File: src/rtl/write_reg_hazard_tracker.sv
// Write-side hazard tracker: decodes the ID-stage destination register, carries it
// through the EX/MEM/WB slots and raises Stall on read-after-write conflicts.
module write_reg_hazard_tracker #(
    parameter int FORWARDING = 0,
    parameter int CNT_WIDTH  = 16
) (
    input  logic                 Clk,
    input  logic                 Rst,
    input  logic [31:0]          Instruction,
    input  logic [4:0]           RegToRead1,
    input  logic [4:0]           RegToRead2,
    input  logic                 Flush,
    output logic                 Stall,
    output logic [4:0]           WriteRegID,
    output logic [4:0]           ExDest,
    output logic [4:0]           MemDest,
    output logic [4:0]           WbDest,
    output logic                 ExIsLoad,
    output logic [CNT_WIDTH-1:0] StallCount
);

    logic [5:0] op;
    logic [5:0] funct;
    logic       is_load;
    logic       ex_hit;
    logic       mem_hit;
    logic       hazard;

    assign op    = Instruction[31:26];
    assign funct = Instruction[5:0];

    always_comb begin
        WriteRegID = '0;
        is_load    = 1'b0;
        if (Instruction != '0) begin
            case (op)
                6'h00: begin
                    case (funct)
                        6'h20, 6'h22, 6'h24, 6'h25, 6'h26, 6'h27,
                        6'h00, 6'h02, 6'h2A: WriteRegID = Instruction[15:11];
                        default:             WriteRegID = '0;
                    endcase
                end
                6'h1C: begin
                    if (funct == 6'h02)
                        WriteRegID = Instruction[15:11];
                end
                6'h08, 6'h0A, 6'h0C, 6'h0D, 6'h0E: WriteRegID = Instruction[20:16];
                6'h23, 6'h21, 6'h20: begin
                    WriteRegID = Instruction[20:16];
                    is_load    = 1'b1;
                end
                6'h03:   WriteRegID = 5'd31;
                default: WriteRegID = '0;
            endcase
        end
    end

    // $zero is never a hazard source, so a zero read register never matches.
    assign ex_hit  = ((RegToRead1 != '0) && (RegToRead1 == ExDest)) ||
                     ((RegToRead2 != '0) && (RegToRead2 == ExDest));
    assign mem_hit = ((RegToRead1 != '0) && (RegToRead1 == MemDest)) ||
                     ((RegToRead2 != '0) && (RegToRead2 == MemDest));

    // WB is never checked: the register file writes in the first half-cycle.
    always_comb begin
        hazard = 1'b0;
        if (FORWARDING != 0)
            hazard = ExIsLoad && ex_hit;
        else
            hazard = ex_hit || mem_hit;
    end

    assign Stall = hazard && !Flush;

    always_ff @(posedge Clk or negedge Rst) begin
        if (!Rst) begin
            ExDest     <= '0;
            MemDest    <= '0;
            WbDest     <= '0;
            ExIsLoad   <= 1'b0;
            StallCount <= '0;
        end else begin
            WbDest  <= MemDest;
            MemDest <= ExDest;
            if (Stall || Flush) begin
                ExDest   <= '0;
                ExIsLoad <= 1'b0;
            end else begin
                ExDest   <= WriteRegID;
                ExIsLoad <= is_load;
            end
            if (Stall && (StallCount != '1))
                StallCount <= StallCount + CNT_WIDTH'(1);
        end
    end

endmodule

File: config.mk
export PLATFORM = asap7
export DESIGN_NAME = write_reg_hazard_tracker
export DESIGN_NICKNAME = d
export VERILOG_FILES = /design/src/rtl/write_reg_hazard_tracker.sv
export SDC_FILE = /design/constraint.sdc
export NUM_CORES = 1
export LEC_CHECK = 0
export ABC_AREA = 1
export BUFFER_PORTS_ARGS = -buffer_cell BUFx2_ASAP7_75t_R
export CAP_MARGIN = 20
export CORE_ASPECT_RATIO = 1.25
export CORE_MARGIN = 1.5
export CORE_UTILIZATION = 30
export CORNER = BC
export CTS_CLUSTER_DIAMETER = 8
export CTS_CLUSTER_SIZE = 10
export DETAILED_ROUTE_END_ITERATION = 7
export GPL_ROUTABILITY_DRIVEN = 0
export SETUP_SLACK_MARGIN = 5.0
export SYNTH_ARGS = -nofsm -noshare
export SYNTH_HDL_FRONTEND = slang
export SYNTH_SLANG_ARGS = --single-unit
File: constraint.sdc
# times in ps, capacitances in fF
create_clock -name Clk -period 270 [get_ports Clk]
set_input_delay 67.5 -clock Clk [delete_from_list [all_inputs] [get_ports Clk]]
set_output_delay 67.5 -clock Clk [all_outputs]
set_load 1 [all_outputs]
Word level (Yosys, flattened, before mapping)
Index checks and enable logic that the tools add are counted.
- flip-flop bits (word level): 32
- bits of input ports: 45
- output and inout bits: 38
- logic and storage cells: 56
- add/subtract/negate cells: 1
- equality and inequality tests: 23
- muxes and demuxes: 8
- reduce and logical (&&, ||, !) cells: 19
- operators with widths (cell ; number):
    $eq A6 B6 Y1 const B ; 10
    $reduce_bool A32 Y1 ; 1
    $eq A6 B4 Y1 const B ; 5
    $eq A5 B5 Y1 ; 4
    $mux W5 ; 4
    $pmux W5 S4 ; 1
    $add A16 B1 Y16 const B ; 1
    $ne A16 B16 Y1 const B ; 1
    $eq A6 B2 Y1 const B ; 2
    $logic_not A6 Y1 ; 2
    $reduce_bool A5 Y1 ; 2
    $reduce_or A9 Y1 ; 1
    $reduce_or A8 Y1 ; 1
    $eq A6 B5 Y1 const B ; 1
    $logic_and A1 B1 Y1 ; 6
    $logic_or A1 B1 Y1 ; 4
    $mux W1 ; 3
    $reduce_or A3 Y1 ; 1
    $logic_not A1 Y1 ; 1

Logic depth before layout (Yosys ltp)
Gate-level depths: netlist of run 1.
- word-level depth: 7
- gate-level depth with buffers: 10
- mapped depth without buffers: 10

Worst setup path after synthesis of run 1
Ideal clock, no wire load.
- kind: input to output
- start: input port RegToRead2[3]
- end: output port Stall
- arrival time: 190.7 ps
- required time: 202.5 ps
- setup slack: 11.8 ps
- stages on the path: 7
- path buffers: 2
- path through: XNOR2x2 NOR2x1 AND3x1 OAI21x1 AOI21x1 BUFx2 BUFx3
- longest elaborated chain between the ends: 5
- elaborated cells on any way between the ends: 9
- classes of those cells: eq/ne (2); reduce/logical (7)
- RTL lines (what ; RTL line ; text):
    from (decl) ; 11 ; input logic [4:0] RegToRead2,
    $eq A5 B5 Y1 (tied with other cells) ; 61 ; ((RegToRead2 != '0) && (RegToRead2 == ExDest));
    $logic_and A1 B1 Y1, on equally long branches ; 61, 63 ;
    $logic_or A1 B1 Y1, on equally long branches ; 60, 62 ;
    $logic_or A1 B1 Y1 * ; 71 ; hazard = ex_hit || mem_hit;
    $logic_and A1 B1 Y1 * ; 74 ; assign Stall = hazard && !Flush;
    to (decl) ; 13 ; output logic Stall,
Every way passes the cells marked *; elsewhere a longest branch is shown, timed or not.

Final worst setup path of run 1
- start: register ExDest[0]
- end: output port Stall
- longest elaborated chain between the ends: 5
- elaborated cells on any way between the ends: 7
- classes of those cells: eq/ne (2); reduce/logical (5)
- RTL lines (what ; RTL line ; text):
    from (decl) ; 15 ; output logic [4:0] ExDest,
    from (signal assigned) ; 90 ; ExDest <= WriteRegID;
    $eq A5 B5 Y1, on equally long branches ; 60, 61 ;
    $logic_and A1 B1 Y1, on equally long branches ; 60, 61 ;
    $logic_or A1 B1 Y1 * ; 60 ; assign ex_hit = ((RegToRead1 != '0) && (RegToRead1 == ExDest)) ||
    $logic_or A1 B1 Y1 * ; 71 ;
    $logic_and A1 B1 Y1 * ; 74 ;
Marks and branches as above.

==> results of run 1 <==
-- Yosys cell counts (3+ instances only) --
master,count,share of area
OR2x2,5,0.013
XOR2x2,27,0.13
NAND3x1,15,0.072
NOR2x1,25,0.066
DFFASRHQNx1,32,0.36
OAI21x1,7,0.025
AND4x1,3,0.0092
AOI21x1,4,0.014
NAND2x1,35,0.092
AND2x2,8,0.021
INVx1,48,0.063
AO21x1,8,0.021
XNOR2x2,5,0.024
AND3x1,6,0.016
-- logic make-up after synthesis --
logic type | count (synthesis) | share of synthesized area
simple gates | 107 | 0.344
buf+inv | 53 | 0.0766
xor+xnor | 32 | 0.154
flops | 32 | 0.364
compound gates | 19 | 0.0595
other cells | 1 | 0.00131
-- per-layer routing --
metal  GRT usage  vias up  wire (um)
M1             -      925          -
M4        0.0220       44         52
M5        0.0241        0         47
M6             0        0          0
M2        0.0872     1212        242
M7             0        -          0
M3        0.0970      102        329
-- power by group --
| group | switching [mW] | internal, mW |
|---|---|---|
| logic | 0.0816 | 0.0822 |
| clock network | 0.0643 | 0.0792 |
| registers | 0.0183 | 0.135 |
-- per-stage QoR --
stage          cell area (um2)  power (mW)  std cells
4_1_cts                   43.6       0.467        443
3_5_place_dp              42.7       0.322        435
5_1_grt                   43.7       0.480        444
6_report                  43.7       0.461        444
3_3_place_gp              42.7       0.320        435
2_1_floorplan             34.7       0.273        275
-- worst max-delay path: cells and delay by family (launching register included) --
family / cells / cell delay, ps
buf+inv: 1 / 16
flops: 1 / 52
xor+xnor: 1 / 29
simple gates: 2 / 26
compound gates: 2 / 25
-- worst min path at each step --
stage                     slack, ps  depth (start not counted)                          to
after floorplan                  40                          1  StallCount[15]$_DFFE_PN0P_
after global placement           41                          1  StallCount[15]$_DFFE_PN0P_
after detailed placement         42                          1  StallCount[15]$_DFFE_PN0P_
after CTS                        42                          1  StallCount[15]$_DFFE_PN0P_
after global routing             42                          1  StallCount[15]$_DFFE_PN0P_
final                            41                          1   StallCount[9]$_DFFE_PN0P_
-- registers in the layout, indices dropped and copies added, names as in the netlist --
signal      count
MemDest         5
WbDest          5
StallCount     16
ExDest          5
ExIsLoad        1
-- timing repair --
action                                 CTS  global route
endpoints found under the hold margin    0             0
setup buffers                            0             1
setup endpoints to repair                0             6
gates resized for setup                  0             3
-- final cells by class --
| type | instances | share of cell area |
|---|---|---|
| clock inverter | 1 | 0.00167 |
| inverter | 49 | 0.0500 |
| clock buffer | 7 | 0.0197 |
| timing repair buffer | 79 | 0.137 |
| tie | 32 | 0.0320 |
| sequential | 32 | 0.277 |
| tap | 86 | 0.0573 |
| multi-input combinational | 158 | 0.425 |
==> flow_summary_export.csv, run 1 <==
group,metric,value,unit
timing,rsz0062_at_grt,"yes",
logic_synthesis,synthCells,244,
die,start_util,0.305,
detailed_routing,route.detailed.drc,0,
detailed_routing,num_vias,2283,
placed_design,post-dp-hpwl,568,um
clocking,clockBufferDepth,2,
critical_path,cp-startpoint,"ExDest[0]$_DFF_PN0_",
clocking,clk_latency,42,ps
grt,grt_start_max_net_pins,33,
critical_path,cpPeakStageDelay,52,ps
timing,hold_slack,41.4,ps
critical_path,r2r_end,"StallCount[6]$_DFFE_PN0P_",
timing,finalHoldViolCount,0,
layout,fin_nets,402,
critical_path,critPathCaptureType,"output port",
layout,fillers,592,
grt,track_usage,0.0471,
logic_synthesis,ys_types,25,
logic_synthesis,ys_seq_area_frac,0.364,
detailed_routing,post_drt_wl_per_cell,1.51,um
power,ir_drop,2720,uV
power,p_leak,23.7,nW
logic_synthesis,synth_ff_type,"DFFASRHQNx1",
placed_design,pre_cts_ws,5.48,ps
logic_synthesis,synth.avg_cell_area,0.137,um2
placed_design,io_buffers,72,
clocking,hold_buffers,0,
detailed_routing,dr.pass1.iters,2,
detailed_routing,vias_per_cell,5.14,
critical_path,reg2reg_from,"StallCount[0]$_DFFE_PN0P_",
critical_path,worstRegToRegCells,9,
logic_synthesis,syn_area,33.3,um2
timing,skew,2.57,ps
die,fp.dieArea,184,um2
detailed_routing,routed_wl,671,um
run_status,status,"finished clean",
timing,setup_violations,0,
timing,tns,0,ps
logic_synthesis,ys_ff_latch,32,
die,fp-row-count,43,
detailed_routing,dr.first_iter.drc_count,29,
layout,drive_above_1_share,0.397,
layout,diodes,0,
critical_path,cp_max_fo,3,
layout,finalCoreUtilization,0.401,
clocking,cts.sinks,32,
power,power_per_cell_area,10500,mW/mm2
logic_synthesis,async_reset_ff_frac,1.00,
run,cap_violations,0,
layout,layout_common_cells,"BUFx2, INVx1, NAND2x1, DFFASRHQNx1, TIEHIx1",
critical_path,critPathLaunchType,"flip-flop",
grt,grt_pass1_wl,1.09,mm
critical_path,endpoint,"Stall",
timing,max_freq,3860,MHz
timing,fin_crit_sh,0.959,
timing,drv_slew,0,
grt,grt_pass1_vias,2331,
clocking,clk_pin_slew_worst_paths,16,ps
clocking,cts_tree,"done",
critical_path,required,203,ps
layout,layout_commonest_cell,"BUFx2",
critical_path,worstSetupPathType,"flip-flop to output port",
clocking,cts.htree.levels,2,
critical_path,crit_arrival,191,ps
die,ioPinCount,83,
timing,max-slew-margin-rel,0.635,
timing,worst_slack,11.1,ps
hold_path,holdCritPathClass,"primary input to asynchronous set/reset pin",
critical_path,crit_path_top_delay_cell,"DFFASRHQNx1",
layout,multi_input_area,18.6,um2
detailed_routing,ant_nets,0,
critical_path,crit_chain,"XNOR2x2 -> NOR2x1 -> AND3x1 -> OAI21x1 -> AOI21x1 -> BUFx3",
die,chipHeight,14.8,um
clocking,cts_made_buffers,5,
critical_path,ff2ff_setup_slack,36,ps
timing,fin_crit,259,ps
die,coreArea,109,um2
timing,worst_slew_pin_slew,117,ps
logic_synthesis,yosysWarnings,1,
die,die_w,12.4,um
clocking,clock-root-buffer,"BUFx4",
layout,regArea,12.1,um2
grt,grt_overflow,0,
layout,area_growth,31.3,%
No activity file was read; power rests on OpenSTA's default activity.
==> inputs of run 2 (changes only) <==
CORE_UTILIZATION = 53   (was 30)
PLACE_DENSITY = 0.83   (was unset)
RECOVER_POWER = 25   (was unset)
==> flow_summary_export.csv, run 2 (synthesized netlist as in run 1, its figures left out) <==
group,metric,value,unit
power,p_leak,23.0,nW
grt,grt_start_max_net_pins,33,
timing,setup_violations,0,
timing,fin_crit_sh,0.960,
layout,area_growth,28.0,%
timing,worst_slew_pin_slew,106,ps
die,die_w,10.1,um
timing,max-slew-margin-rel,0.670,
clocking,clock-root-buffer,"BUFx2",
power,power_per_cell_area,10200,mW/mm2
layout,layout_commonest_cell,"BUFx2",
clocking,clockBufferDepth,2,
die,fp-row-count,32,
power,ir_drop,3510,uV
critical_path,critPathCaptureType,"output port",
grt,track_usage,0.0648,
critical_path,worstSetupPathType,"primary input to output port",
die,fp.dieArea,120,um2
grt,grt_overflow,0,
detailed_routing,vias_per_cell,5.32,
layout,design_area,42.6,um2
placed_design,post-dp-hpwl,509,um
detailed_routing,routed_wl,598,um
clocking,cts_made_buffers,5,
clocking,cts.sinks,32,
placed_design,io_buffers,72,
timing,worst_slack,10.7,ps
timing,hold_slack,41.4,ps
die,coreArea,61.1,um2
detailed_routing,dr.first_iter.drc_count,16,
detailed_routing,num_vias,2236,
layout,fillers,344,
die,ioPinCount,83,
placed_design,pre_cts_ws,7.17,ps
layout,multi_input_area,18.6,um2
critical_path,critPathLaunchType,"primary input",
critical_path,crit_arrival,192,ps
clocking,cts.htree.levels,2,
layout,finalCoreUtilization,0.698,
detailed_routing,route.detailed.drc,0,
detailed_routing,dr.pass1.iters,3,
clocking,cts_tree,"done",
timing,tns,0,ps
detailed_routing,ant_nets,0,
layout,top_register,"StallCount",
timing,skew,4.17,ps
layout,drive_above_1_share,0.390,
die,chipHeight,11.9,um
timing,max_freq,3860,MHz
grt,grt_pass1_wl,995,um
layout,regArea,12.1,um2
layout,layout_common_cells,"BUFx2, INVx1, NAND2x1, DFFASRHQNx1, TIEHIx1",
layout,largest_reg_flops,16,
critical_path,cp_max_fo,5,
clocking,clk_latency,39,ps
run_status,status,"finished clean",
timing,fin_crit,259,ps
run,cap_violations,0,
grt,grt_pass1_vias,2295,
layout,fin_nets,400,
detailed_routing,post_drt_wl_per_cell,1.42,um
clocking,clk_pin_slew_worst_paths,26,ps
timing,drv_slew,0,
layout,diodes,0,
hold_path,holdCritPathClass,"flip-flop to flip-flop",
placed_design,placed_cell_area,41.8,um2
die,start_util,0.545,
timing,finalHoldViolCount,0,
timing,rsz0062_at_grt,"yes",
critical_path,required,203,ps
## run 2: final cells by class
cell class | instances | share of cell area
Clock buffer | 6 | 0.0127
Clock inverter | 2 | 0.00410
Inverter | 49 | 0.0510
Multi-Input combinational cell | 158 | 0.436
Sequential cell | 32 | 0.285
Tap cell | 64 | 0.0438
Tie cell | 32 | 0.0328
Timing Repair Buffer | 77 | 0.135
## run 2: critical path: stages
cell	delay, ps
BUFx2	13
INVx1	8
AND3x1	18
AND4x1	23
OAI21x1	20
NOR2x1	10
OR2x2	16
BUFx2	14
## run 2: routing by layer
layer	vias up	global-route usage	share of wire	wire, um
M3	111	0.137	0.49	291
M6	0	0	0	0
M7	-	0	0	0
M5	0	0.0306	0.080	48
M4	41	0.0344	0.10	61
M1	920	-	-	-
M2	1164	0.115	0.33	197
## run 2: what timing repair did
item / 4_1_cts / 5_1_grt
endpoints found under the hold margin: 0 / 0
setup buffers: 0 / 1
setup endpoints to repair: 0 / 6
hold buffers: 0 / 0
resized for setup: 0 / 2
## run 2: path summary, 6_finish.rpt
| path | endpoint | cells past startpoint | startpoint | slack, ps |
|---|---|---|---|---|
| min | StallCount[15]$_DFFE_PN0P_ | 1 | StallCount[15]$_DFFE_PN0P_ | 41 |
| max | WriteRegID[4] | 8 | Instruction[27] | 11 |
| max reg2reg | StallCount[0]$_DFFE_PN0P_ | 9 | MemDest[1]$_DFF_PN0_ | 26 |
| min in group asynchronous | WbDest[4]$_DFF_PN0_ | 1 | Rst | 42 |
| min reg2reg | StallCount[15]$_DFFE_PN0P_ | 1 | StallCount[15]$_DFFE_PN0P_ | 41 |
| max in group asynchronous | StallCount[7]$_DFFE_PN0P_ | 1 | Rst | 203 |
## run 2: power breakdown
part / total [mW] / internal, mW / leakage, nW / switching (mW)
logic: 0.168 / 0.0847 / 19.1 / 0.0836
clock network: 0.114 / 0.0464 / 0.500 / 0.0680
registers: 0.150 / 0.134 / 3.31 / 0.0160
## run 2: metrics by stage
step	power [mW]	cells
floorplan	0.273	275
global placement	0.322	411
detailed placement	0.324	411
CTS	0.437	419
global route	0.449	420
finish	0.433	420
==> inputs of run 3 (changes only) <==
CELL_PAD_IN_SITES_DETAIL_PLACEMENT = 1   (was unset)
CELL_PAD_IN_SITES_GLOBAL_PLACEMENT = 1   (was unset)
CORE_UTILIZATION = 41   (was 53)
CTS_BUF_LIST = BUFx2_ASAP7_75t_R BUFx4_ASAP7_75t_R BUFx8_ASAP7_75t_R   (was unset)
PLACE_DENSITY = unset   (was 0.83)
PLACE_DENSITY_LB_ADDON = 0.1   (was unset)
==> flow_summary_export.csv, run 3 (synthesized netlist as in run 1, its figures left out) <==
group,metric,value,unit
run_status,status,"finished clean",
run,cap_violations,0,
placed_design,io_buffers,72,
detailed_routing,route.detailed.drc,0,
timing,drv_slew,0,
die,start_util,0.426,
power,p_leak,22.7,nW
layout,largest_reg_flops,16,
clocking,cts_tree,"done",
layout,top_register,"StallCount",
detailed_routing,wl_m4,50,um
detailed_routing,wl_m3,337,um
die,fp.dieArea,145,um2
layout,layout_common_cells,"BUFx2, INVx1, NAND2x1, DFFASRHQNx1, TIEHIx1",
detailed_routing,ant_nets,0,
detailed_routing,vias_per_cell,5.32,
detailed_routing,routed_wl,674,um
critical_path,cp_max_fo,5,
timing,skew,3.34,ps
clocking,clk_pin_slew_worst_paths,23,ps
timing,fin_crit,261,ps
die,ioPinCount,83,
clocking,cts.sinks,32,
layout,fin_nets,399,
critical_path,cp-startpoint,"Instruction[27]",
timing,worst_slew_pin_slew,111,ps
clocking,clock-root-buffer,"BUFx2",
critical_path,crit_family,"simple AND/OR/NAND/NOR gates",
detailed_routing,num_vias,2271,
timing,tns,0,ps
critical_path,crit_top_cell,"BUFx2",
die,coreArea,78.2,um2
clocking,cts_made_buffers,5,
critical_path,reg2reg_from,"StallCount[0]$_DFFE_PN0P_",
layout,layout_commonest_cell,"BUFx2",
grt,grt_pass1_wl,1.09,mm
timing,fin_crit_sh,0.965,
critical_path,worst-path-stages,8,
critical_path,critPathLaunchType,"primary input",
clocking,clockBufferDepth,2,
hold_path,holdCritPathClass,"flip-flop to flip-flop",
timing,setup_violations,0,
clocking,clk_latency,37,ps
critical_path,ff2ff_setup_slack,27,ps
critical_path,endpoint,"WriteRegID[4]",
detailed_routing,dr.first_iter.drc_count,35,
power,ir_drop,3170,uV
power,power.total,0.425,mW
die,chipHeight,13.1,um
critical_path,required,203,ps
detailed_routing,post_drt_wl_per_cell,1.58,um
die,die_w,11.1,um
clocking,hold_buffers,0,
timing,rsz0062_at_grt,"yes",
critical_path,worstSetupPathType,"primary input to output port",
layout,diodes,0,
timing,finalHoldViolCount,0,
timing,max-slew-margin-rel,0.654,
die,fp-row-count,36,
critical_path,crit_path_top_delay_cell,"AND4x1",
grt,grt_start_max_net_pins,33,
grt,track_usage,0.0590,
detailed_routing,wl_m2,242,um
detailed_routing,dr.pass1.iters,4,
layout,fillers,602,
power,power_per_cell_area,9950,mW/mm2
critical_path,cpPeakStageDelay,23,ps
critical_path,worstRegToRegCells,9,
critical_path,critPathCaptureType,"output port",
timing,max_freq,3840,MHz
critical_path,r2r_end,"StallCount[3]$_DFFE_PN0P_",
critical_path,cp_num_buf_inv,3,
layout,drive_above_1_share,0.392,
placed_design,post-dp-hpwl,570,um
critical_path,crit_arrival,193,ps
grt,grt_pass1_vias,2396,
critical_path,crit_chain,"BUFx2 -> INVx2 -> AND3x1 -> AND4x1 -> OAI21x1 -> NOR2x1 -> OR2x2 -> BUFx2",
layout,area_growth,28.1,%
clocking,cts.htree.levels,2,
grt,grt_overflow,0,
[run 3: metal layers]
metal / vias to the layer above / part of all wire / global-route usage
M7: - / 0 / 0
M6: 0 / 0 / 0
M5: 0 / 0.065 / 0.0269
M4: 46 / 0.074 / 0.0252
M3: 103 / 0.50 / 0.124
M2: 1204 / 0.36 / 0.112
M1: 918 / - / -
[run 3: what timing repair did]
action                     CTS  global route
pin swaps                    1             3
setup endpoints to repair    1             5
gates resized for setup      0             2
setup buffers                1             0
[run 3: how the worst min path moves through the flow]
stage	from	endpoint	slack, ps	cells past startpoint
after detailed placement	StallCount[15]$_DFFE_PN0P_	StallCount[15]$_DFFE_PN0P_	42	1
after floorplan	StallCount[15]$_DFFE_PN0P_	StallCount[15]$_DFFE_PN0P_	40	1
final	ExDest[0]$_DFF_PN0_	MemDest[0]$_DFF_PN0_	41	1
after global routing	ExDest[0]$_DFF_PN0_	MemDest[0]$_DFF_PN0_	43	1
after global placement	StallCount[15]$_DFFE_PN0P_	StallCount[15]$_DFFE_PN0P_	41	1
after CTS	ExDest[2]$_DFF_PN0_	MemDest[2]$_DFF_PN0_	42	1
[run 3: cell type report]
| class | instances | area [um2] | area share |
|---|---|---|---|
| Inverter | 49 | 2.19 | 0.0512 |
| Multi-Input combinational cell | 158 | 18.6 | 0.435 |
| Timing Repair Buffer | 76 | 5.60 | 0.131 |
| Clock buffer | 8 | 0.685 | 0.0161 |
| Tie cell | 32 | 1.40 | 0.0328 |
| Sequential cell | 32 | 12.1 | 0.284 |
| Tap cell | 72 | 2.10 | 0.0492 |
[run 3: through the flow]
step                utilization  area, um2  cells  setup slack, ps  hold WS [ps]
CTS                       0.545       42.7    427             5.16          41.9
global route              0.546       42.7    427             4.43          42.9
floorplan                     -       34.7    275             11.8          39.8
detailed placement        0.536       41.9    418             5.21          42.1
finish                    0.546       42.7    427             9.43          40.7
global placement          0.536       41.9    418             6.45          41.1
[run 3: worst register-to-register path: cells and delay by family, from the launching register on]
family        cells  stage delay (ps)
buf+inv           1               32
flops             1               58
simple gates      8              140
[run 3: report_power, final]
| part | leakage (nW) | switching, mW | internal, mW |
|---|---|---|---|
| Sequential | 3.31 | 0.0181 | 0.134 |
| Clock | 0.457 | 0.0602 | 0.0509 |
| Combinational | 19.0 | 0.0805 | 0.0808 |
